$ cat src/rtl/data_mem_arbiter.sv
// data_mem_arbiter: shares a single data_mem between the CPU load/store port (0)
// and the loader/DMA port (1). Round-robin between simultaneous requests, one
// access in flight, and read data is registered per port so that neither
// requester ever observes the memory's floating read bus.
module data_mem_arbiter #(
   parameter int unsigned ADDR_W = 32,
   parameter int unsigned DATA_W = 32,
   parameter int unsigned MEM_AW = 16
) (
   input  logic              clk,
   input  logic              rst_n,
   // port 0: CPU load/store stage
   input  logic              req0,
   input  logic              we0,
   input  logic [ADDR_W-1:0] addr0,
   input  logic [DATA_W-1:0] wdata0,
   output logic              ack0,
   output logic              err0,
   output logic [DATA_W-1:0] rdata0,
   // port 1: loader / DMA
   input  logic              req1,
   input  logic              we1,
   input  logic [ADDR_W-1:0] addr1,
   input  logic [DATA_W-1:0] wdata1,
   output logic              ack1,
   output logic              err1,
   output logic [DATA_W-1:0] rdata1,
   // data_mem side
   output logic [ADDR_W-1:0] mem_addr,
   output logic [DATA_W-1:0] mem_wdata,
   output logic              mem_read,
   output logic              mem_write,
   input  logic [DATA_W-1:0] mem_rdata
);

   typedef enum logic [1:0] {
      StIdle   = 2'd0,
      StAccess = 2'd1,
      StDone   = 2'd2
   } state_e;

   state_e state;
   logic   rr_ptr;   // port that wins the next simultaneous request
   logic   win_id;   // port owning the access in flight
   logic   acc_err;  // in-flight access was out of range

   logic              grant_id;
   logic              grant_we;
   logic [ADDR_W-1:0] grant_addr;
   logic [DATA_W-1:0] grant_wdata;
   logic              grant_in_range;

   // Pick the winner among pending requests and mux its access fields.
   always_comb begin
      grant_id = 1'b0;
      if (req0 && req1) begin
         grant_id = rr_ptr;
      end else if (req1) begin
         grant_id = 1'b1;
      end
      grant_we       = grant_id ? we1    : we0;
      grant_addr     = grant_id ? addr1  : addr0;
      grant_wdata    = grant_id ? wdata1 : wdata0;
      // Only the low MEM_AW bits are backed by storage.
      grant_in_range = ((grant_addr >> MEM_AW) == '0);
   end

   // Arbitration FSM; all memory strobes and requester responses are registered here,
   // so an asynchronous reset clears them immediately (an interrupted write never commits).
   always_ff @(posedge clk or negedge rst_n) begin
      if (!rst_n) begin
         state     <= StIdle;
         rr_ptr    <= 1'b0;
         win_id    <= 1'b0;
         acc_err   <= 1'b0;
         mem_addr  <= '0;
         mem_wdata <= '0;
         mem_read  <= 1'b0;
         mem_write <= 1'b0;
         ack0      <= 1'b0;
         ack1      <= 1'b0;
         err0      <= 1'b0;
         err1      <= 1'b0;
         rdata0    <= '0;
         rdata1    <= '0;
      end else begin
         unique case (state)
            StIdle: begin
               ack0 <= 1'b0;
               ack1 <= 1'b0;
               err0 <= 1'b0;
               err1 <= 1'b0;
               if (req0 || req1) begin
                  win_id    <= grant_id;
                  rr_ptr    <= ~grant_id;
                  mem_addr  <= grant_addr;
                  mem_wdata <= grant_wdata;
                  // Out-of-range accesses never touch the memory.
                  mem_read  <= grant_in_range & ~grant_we;
                  mem_write <= grant_in_range & grant_we;
                  acc_err   <= ~grant_in_range;
                  state     <= StAccess;
               end
            end

            StAccess: begin
               // Capture only while mem_read is high; the bus floats otherwise.
               if (mem_read) begin
                  if (win_id) begin
                     rdata1 <= mem_rdata;
                  end else begin
                     rdata0 <= mem_rdata;
                  end
               end
               mem_read  <= 1'b0;
               mem_write <= 1'b0;
               mem_addr  <= '0;
               mem_wdata <= '0;
               ack0      <= ~win_id;
               ack1      <= win_id;
               err0      <= ~win_id & acc_err;
               err1      <= win_id & acc_err;
               state     <= StDone;
            end

            StDone: begin
               ack0  <= 1'b0;
               ack1  <= 1'b0;
               err0  <= 1'b0;
               err1  <= 1'b0;
               state <= StIdle;
            end

            default: begin
               mem_read  <= 1'b0;
               mem_write <= 1'b0;
               ack0      <= 1'b0;
               ack1      <= 1'b0;
               err0      <= 1'b0;
               err1      <= 1'b0;
               state     <= StIdle;
            end
         endcase
      end
   end

endmodule

$ cat config.mk
export PLATFORM = asap7
export DESIGN_NAME = data_mem_arbiter
export DESIGN_NICKNAME = d
export VERILOG_FILES = /design/src/rtl/data_mem_arbiter.sv
export SDC_FILE = /design/constraint.sdc
export NUM_CORES = 1
export LEC_CHECK = 0
export BUFFER_PORTS_ARGS = -buffer_cell BUFx2_ASAP7_75t_R
export CAP_MARGIN = 5
export CORE_MARGIN = 1.2
export CORE_UTILIZATION = 46
export CORNER = TC
export CTS_CLUSTER_SIZE = 30
export DETAILED_ROUTE_END_ITERATION = 10
export GPL_TIMING_DRIVEN = 0
export PLACE_DENSITY = 0.75
export SLEW_MARGIN = 0
export SYNTH_ARGS = -nofsm -noshare
export SYNTH_HDL_FRONTEND = slang
export SYNTH_SLANG_ARGS = --single-unit
$ cat constraint.sdc
# times in ps, capacitances in fF
create_clock -name clk -period 240 [get_ports clk]
set_clock_uncertainty 20 [all_clocks]
set_input_delay 36 -clock clk [delete_from_list [all_inputs] [get_ports clk]]
set_output_delay 36 -clock clk [all_outputs]
set_load 0.5 [all_outputs]
==> impl_results.md, run 1 <==
* Crit path launch type: flip-flop
* Crit path max-delay cell type: DFFASRHQNx1
* Main synth FF type: DFFASRHQNx1
* CTS max path bufs at 2
* DR pass1 iterations at 4
* Fin crit period at 280.8 ps
* Die Width at 17.19 um
* Initial Util at 46.81%
* Cell variety after synth at 29
* GPL Wtd Cong at ~0.6
* Outcome: complete, but fails checks
* First-pass GRT wire length at 4.968 mm
* Syn_area_per_cell at 0.1454 um2
* Clk sinks at between 100 and 150
* R2R Setup Slk at -41 ps
* Dominant cell type by area after synthesis: DFFASRHQNx1
* Pin count of the biggest net entering global routing at 60
* CP bufs+invs at 3
* Num ports at 300
* Largest delay share family, worst path: flip-flops
* Setup violators final at 142
* Failing checks: negative setup slack
* Setup TNS at -3710 ps
* WL per Instance at 2.333 um
* GRT Total Usage at 13.07%
* Final WL at roughly 4 mm
* DP HPWL at 2.056 mm
* H-tree depth at 4
* CP Class: flip-flop to flip-flop
* Die area at ~300 um2
* Worst hold path type: input port to flip-flop
* Area contributors post-synth: DFFASRHQNx1, AO21x1, AO22x2
* M2 Wirelength at 1.135 mm
* Routed wl M4 at 654 um
* Worst path required time at 284 ps
* Final ANT Viol Nets at 0
* Maxcap violations at 0
* Max incr delay on CP at around 71 ps
* Hold Crit Depth at 5
* Synth cell count leaders: INVx1, DFFASRHQNx1, AO21x1
* Slew @ Worst Pin at 111.0 ps
* Maximum VDD drop at 5801 uV
* Area Growth Syn to Fin at 80.60%
* Endpoint, Worst Hold: mem_wdata[15]
* Crit-path max FO at 10
* Fin. Hold Viols at 0
* Share of layout cells above drive strength 1 at about three fifths
* Hold WS at roughly 3.8 ps
* Synth top area share at 52.37%
* Inserted Diodes at 0
* Cell Area, Synth at 100.6 um2
* Slew HR at between 60 and 70%
* CTS tree: built
* Clock latency on the worst-skew pair at 84 ps
* Cell Rows at 54
* Core footprint at 214.9 um2
* CTS root buf: BUFx4
* Nets at 1784
* Worst-path cell chain: NAND2x2 -> BUFx3 -> BUFx12f -> BUFx12f -> AND3x1 -> AO21x1 -> AO22x2
* Post-synth ARST share at 100.0%
* RSZ-0062 raised after global routing: true
* Fin. max-slew vios at 0
* R2r startpoint: rr_ptr
* Max Freq at around 3600 MHz
* WP data arrival at 324 ps
* FF-to-FF End: mem_addr[13]
* Cell Count Post-Placement at 1238
* Vias in the first global route at 9574
* Pleak at around 170 nW
* Final worst-path cycle share at 117.0%
* Synth Register Bits at 139
* Port bufs at 298
* Power per cell area at approximately 15000 nW/um2
* YS warnings at 1
* Post-Synthesis Cells at 692
* Die Y at 17.19 um
* Reg clk slew, reported paths at 17 ps
* Grt ovf at 0
* Worst Hold Launch: wdata0[15]
* DR DRC count at 0
* Via count at between 10000 and 15000
* Overall Power at 2.756 mW
* Crit path top cell by count: BUFx12f
* R2R depth at 7
* M3 WL at between 2 and 2.5 mm
* Crit. End Element: flip-flop
* Drt initial violations at 244
* Post-Layout Cell Count at 1738
* Most frequent cell after synthesis: INVx1
* Final Worst Setup Slack at -40.80 ps
* Sequential cell area fraction in the yosys report at a little over half
* Vias per inst at 6.556
* Num CTS Buffers at 17
## sequential cells by signal (all words and copies together) (netlist names), 2 cells and up
name       count
mem_addr      32
mem_wdata     32
rdata0        32
rdata1        32
state          2
## layout by cell type (no fill, tap or decap), types with 3 or more instances in the layout
| master | count |
|---|---|
| BUFx2 | 566 |
| BUFx3 | 198 |
| INVx1 | 141 |
| DFFASRHQNx1 | 139 |
| TIEHIx1 | 139 |
| AO21x1 | 100 |
| AND3x1 | 65 |
| AO22x2 | 56 |
| OA21x2 | 36 |
| NAND2x2 | 29 |
| NOR2x1 | 27 |
| BUFx6f | 23 |
| BUFx12f | 21 |
| BUFx10 | 16 |
| NOR2x2 | 15 |
| AO22x1 | 8 |
| NAND2x1 | 6 |
| OR4x1 | 4 |
| BUFx4 | 4 |
| INVx3 | 4 |
| BUFx4f | 3 |
| OAI21x1 | 3 |
| INVx6 | 3 |
## worst reg2reg max path, delay by kind of cell, from the launching register on
kind | cells | stage delay [ps]
buffers and inverters | 3 | 76
DFF | 1 | 71
and+or+nand+nor | 2 | 49
AOI/OAI and AO/OA | 2 | 43
## routing by layer
layer / up-vias / GRT usage (%) / share of wire, %
M7: - / 0 / 0
M6: 0 / 0 / 0
M5: 0 / 4.526 / 4.9
M4: 209 / 6.002 / 16
M3: 1340 / 26.83 / 51
M2: 5875 / 26.83 / 28
M1: 3970 / - / -
## timing repair
| action | CTS | global route |
|---|---|---|
| gates resized for setup | 85 | 136 |
| hold buffers | 264 | 89 |
| gates cloned | 14 | 5 |
| pin swaps | 21 | 20 |
| setup buffers | 29 | 68 |
| endpoints found under the setup margin | 147 | 243 |
| hold endpoints to repair | 271 | 53 |
## logic make-up after synthesis
logic type	Yosys count	synth area share, %
flip-flops	139	52.37
AO/OA/AOI/OAI	207	22.40
buffers and inverters	191	11.23
other	1	0.04347
AND/OR/NAND/NOR	154	13.95
## final cells by class
class | instances | area [um2]
inverter | 142 | 6.226
clock inverter | 14 | 2.041
buffer | 49 | 7.567
sequential | 139 | 52.69
fill | 674 | 33.23
timing repair buffer | 767 | 61.41
tap | 108 | 3.149
clock buffer | 17 | 3.368
tie | 139 | 6.080
multi-input combinational | 363 | 39.18
## power breakdown
group          internal, mW  switching (mW)
Clock                 0.326           0.318
Combinational         0.718           0.560
Sequential            0.769          0.0646
## stage by stage
step / util, % / setup slack, ps / cell area [um2]
2_1_floorplan: - / -12.59 / 107.3
3_3_place_gp: 61.51 / -65.96 / 132.2
3_5_place_dp: 61.93 / -28.73 / 133.1
4_1_cts: 76.73 / -28.87 / 164.9
5_1_grt: 84.54 / -42.47 / 181.7
6_report: 84.54 / -40.80 / 181.7
## worst max path at each step
stage | startpoint | end | slack, ps | cells past startpoint
6_report | rr_ptr | mem_addr[13] | -41 | 7
5_1_grt | rr_ptr | mem_addr[13] | -42 | 7
4_1_cts | rr_ptr | mem_read | -29 | 6
3_5_place_dp | state[0] | rdata0[4] | -29 | 6
3_3_place_gp | rst_n | mem_addr[6] | -66 | 1
2_1_floorplan | state[0] | rdata0[10] | -13 | 6
(Power assumes the default switching activity.)
==> run 2: changes to the inputs <==
--- a/config.mk
+++ b/config.mk
@@ -13,6 +13,7 @@
 export CTS_CLUSTER_SIZE = 30
 export DETAILED_ROUTE_END_ITERATION = 10
 export GPL_TIMING_DRIVEN = 0
+export HOLD_SLACK_MARGIN = 10.0
 export PLACE_DENSITY = 0.75
 export SLEW_MARGIN = 0
 export SYNTH_ARGS = -nofsm -noshare
==> impl_results.md, run 2 (same netlist as run 1, synthesis figures left out) <==
* Final Worst Setup Slack at -35.74 ps (+5.064 ps)
* Die Y at 17.19 um (unchanged)
* Failing checks: negative setup slack
* Max Freq at 3627 MHz (+1.8%)
* Commonest non-fill, non-tap cell in the layout: BUFx2
* Power per cell area at 14660 nW/um2 (-3.3%)
* Outcome: complete, but fails checks
* Fin crit period at 275.7 ps (-5.064 ps)
* Num ports at 300 (unchanged)
* Switch share at 34.68% (+0.49 points)
* Combinational share of power at 46.2% (-0.2 points)
* Vias in the first global route at 9525 (-0.51%)
* Maxcap violations at 0 (unchanged)
* Worst path required time at 283 ps (about the same)
* Crit-path max FO at 10 (unchanged)
* WL per Instance at 2.399 um (+2.8%)
* Commonest non-fill, non-tap cells in the layout: BUFx2, BUFx3, INVx1
* Worst hold path type: input port to flip-flop
* CTS tree: built
* Psw at 0.9542 mW (+1.3%)
* Slew HR at 59.64% (-5.7 points)
* Worst-path cell chain: NAND2x2 -> BUFx6f -> BUFx12f -> AND3x1 -> AO21x1 -> AO22x2
* Die area at 295.5 um2 (unchanged)
* GRT Total Usage at 12.88% (-0.20 points)
* Via count at 12190 (+7.0%)
* Nets at 1881 (+5.4%)
* Crit path launch type: flip-flop
* Clk sinks at 139 (unchanged)
* Maximum VDD drop at 6271 uV (+8.1%)
* Reg clk slew, reported paths at 19 ps (about the same)
* CP bufs+invs at 2 (-1)
* Setup TNS at -3774 ps (-63.44 ps)
* DP HPWL at 2.056 mm (unchanged)
* Die Width at 17.19 um (unchanged)
* Max incr delay on CP at 70 ps (-2 ps)
* Num CTS Buffers at 17 (unchanged)
* Final worst-path cycle share at 114.9% (-2.1 points)
* Port bufs at 298 (unchanged)
* DR pass1 iterations at 4 (unchanged)
* Pleak at 175.5 nW (+2.2%)
* Cell-internal power at 1.797 mW (-0.88%)
* Share of layout cells above drive strength 1 at 63.29% (+2.4 points)
* Cell Rows at 54 (unchanged)
* Fin. max-slew vios at 0 (unchanged)
* GPL Wtd Cong at 0.5831 (unchanged)
* Crit path max-delay cell type: DFFASRHQNx1
* First-pass GRT wire length at 4.919 mm (-0.99%)
* DR DRC count at 0 (unchanged)
* Inserted Diodes at 0 (unchanged)
* CTS max path bufs at 2 (unchanged)
* CP Class: flip-flop to flip-flop
* Pre-CTS setup slack at -28.73 ps (unchanged)
* CTS root buf: BUFx4
* RSZ-0062 raised after global routing: true
* Initial Util at 46.81% (unchanged)
* Area Growth Syn to Fin at 86.51%
* Pin count of the biggest net entering global routing at 60 (unchanged)
* WP data arrival at 319 ps (-6 ps)
* Final ANT Viol Nets at 0 (unchanged)
* Crit. End Element: flip-flop
* Vias per inst at 6.644 (+1.3%)
* Grt ovf at 0 (unchanged)
* Final WL at 4.403 mm (+8.6%)
* H-tree depth at 4 (unchanged)
* Clock latency on the worst-skew pair at 84 ps (about the same)
* Core footprint at 214.9 um2 (unchanged)
* Clk pwr share at 23.5% (about the same)
* Drt initial violations at 227 (-7.0%)
* Largest delay share family, worst path: flip-flops
* Slew @ Worst Pin at 129.1 ps (+18.09 ps)
* Flop pwr share at 30.3% (about the same)
* Setup violators final at 152 (+7.0%)
* Fin. Hold Viols at 0 (unchanged)
-- run 2: cell types whose count changed in the layout (fill, tap and decap cells not counted), sizes merged --
cell / before / now
BUF: 833 / 930
-- run 2: path summary, 6_finish.rpt --
check / startpoint / end / slack [ps] / cells past startpoint
worst min-delay path: addr1[6] / mem_addr[6] / 15 / 6
max in group asynchronous: rst_n / mem_addr[9] / 55 / 6
worst max register to register: rr_ptr / mem_wdata[28] / -36 / 6
min in group asynchronous: rst_n / rdata0[18] / 18 / 5
worst min register to register: acc_err / err0 / 42 / 1
worst max-delay path: rr_ptr / mem_wdata[28] / -36 / 6
-- run 2: stage by stage --
stage / cell area (um2) / utilization (%) / total power, mW / hold WS [ps] / cells
CTS: 164.9 / 76.73 / 2.559 / -21.39 / 1576
detailed placement: 133.1 / 61.93 / 1.776 / 30.15 / 1238
finish: 187.7 / 87.31 / 2.752 / 15.49 / 1835
floorplan: 107.3 / - / 1.418 / -5.163 / 830
global route: 187.7 / 87.31 / 2.821 / 11.57 / 1835
global placement: 132.2 / 61.51 / 1.768 / 40.25 / 1236
-- run 2: layout make-up --
cell class / count / area, um2
repair buffers: 864 / 67.90
flip-flops and latches: 139 / 52.69
multi-input cells: 363 / 39.41
fillers: 619 / 27.28
plain buffers: 49 / 6.794
inverters: 142 / 6.226
tie cells: 139 / 6.080
clock buffers: 17 / 3.368
well taps: 108 / 3.149
clock inverters: 14 / 2.041
-- run 2: worst reg2reg max path: stages (launching register included) --
cell and delay (ps):
DFFASRHQNx1 70, NAND2x2 35, BUFx6f 34, BUFx12f 25, AND3x1 27, AO21x1 20
AO22x2 24
-- run 2: layer usage --
| metal | up-vias | track usage [%] | wire, um |
|---|---|---|---|
| M1 | 4165 | - | - |
| M2 | 6298 | 26.97 | 1185 |
| M3 | 1485 | 26.49 | 2284 |
| M4 | 237 | 5.819 | 729 |
| M5 | 4 | 3.876 | 199 |
| M6 | 2 | 0 | 1 |
| M7 | - | 0 | 2 |
-- run 2: repair_timing --
action / in CTS / in global routing
cloned: 14 / 1
setup buffers: 29 / 62
resized for setup: 85 / 112
setup endpoints to repair: 147 / 241
hold endpoints to repair: 272 / 68
hold buffers: 264 / 196
pin swaps: 21 / 9
-- run 2: power groups by stage --
stage / Sequential, mW / Clock (mW) / Combinational (mW)
after floorplan: 0.834 / 0 / 0.584
after global placement: 0.840 / 0 / 0.928
after detailed placement: 0.841 / 0 / 0.935
after CTS: 0.829 / 0.643 / 1.09
after global routing: 0.840 / 0.668 / 1.31
final: 0.834 / 0.647 / 1.27
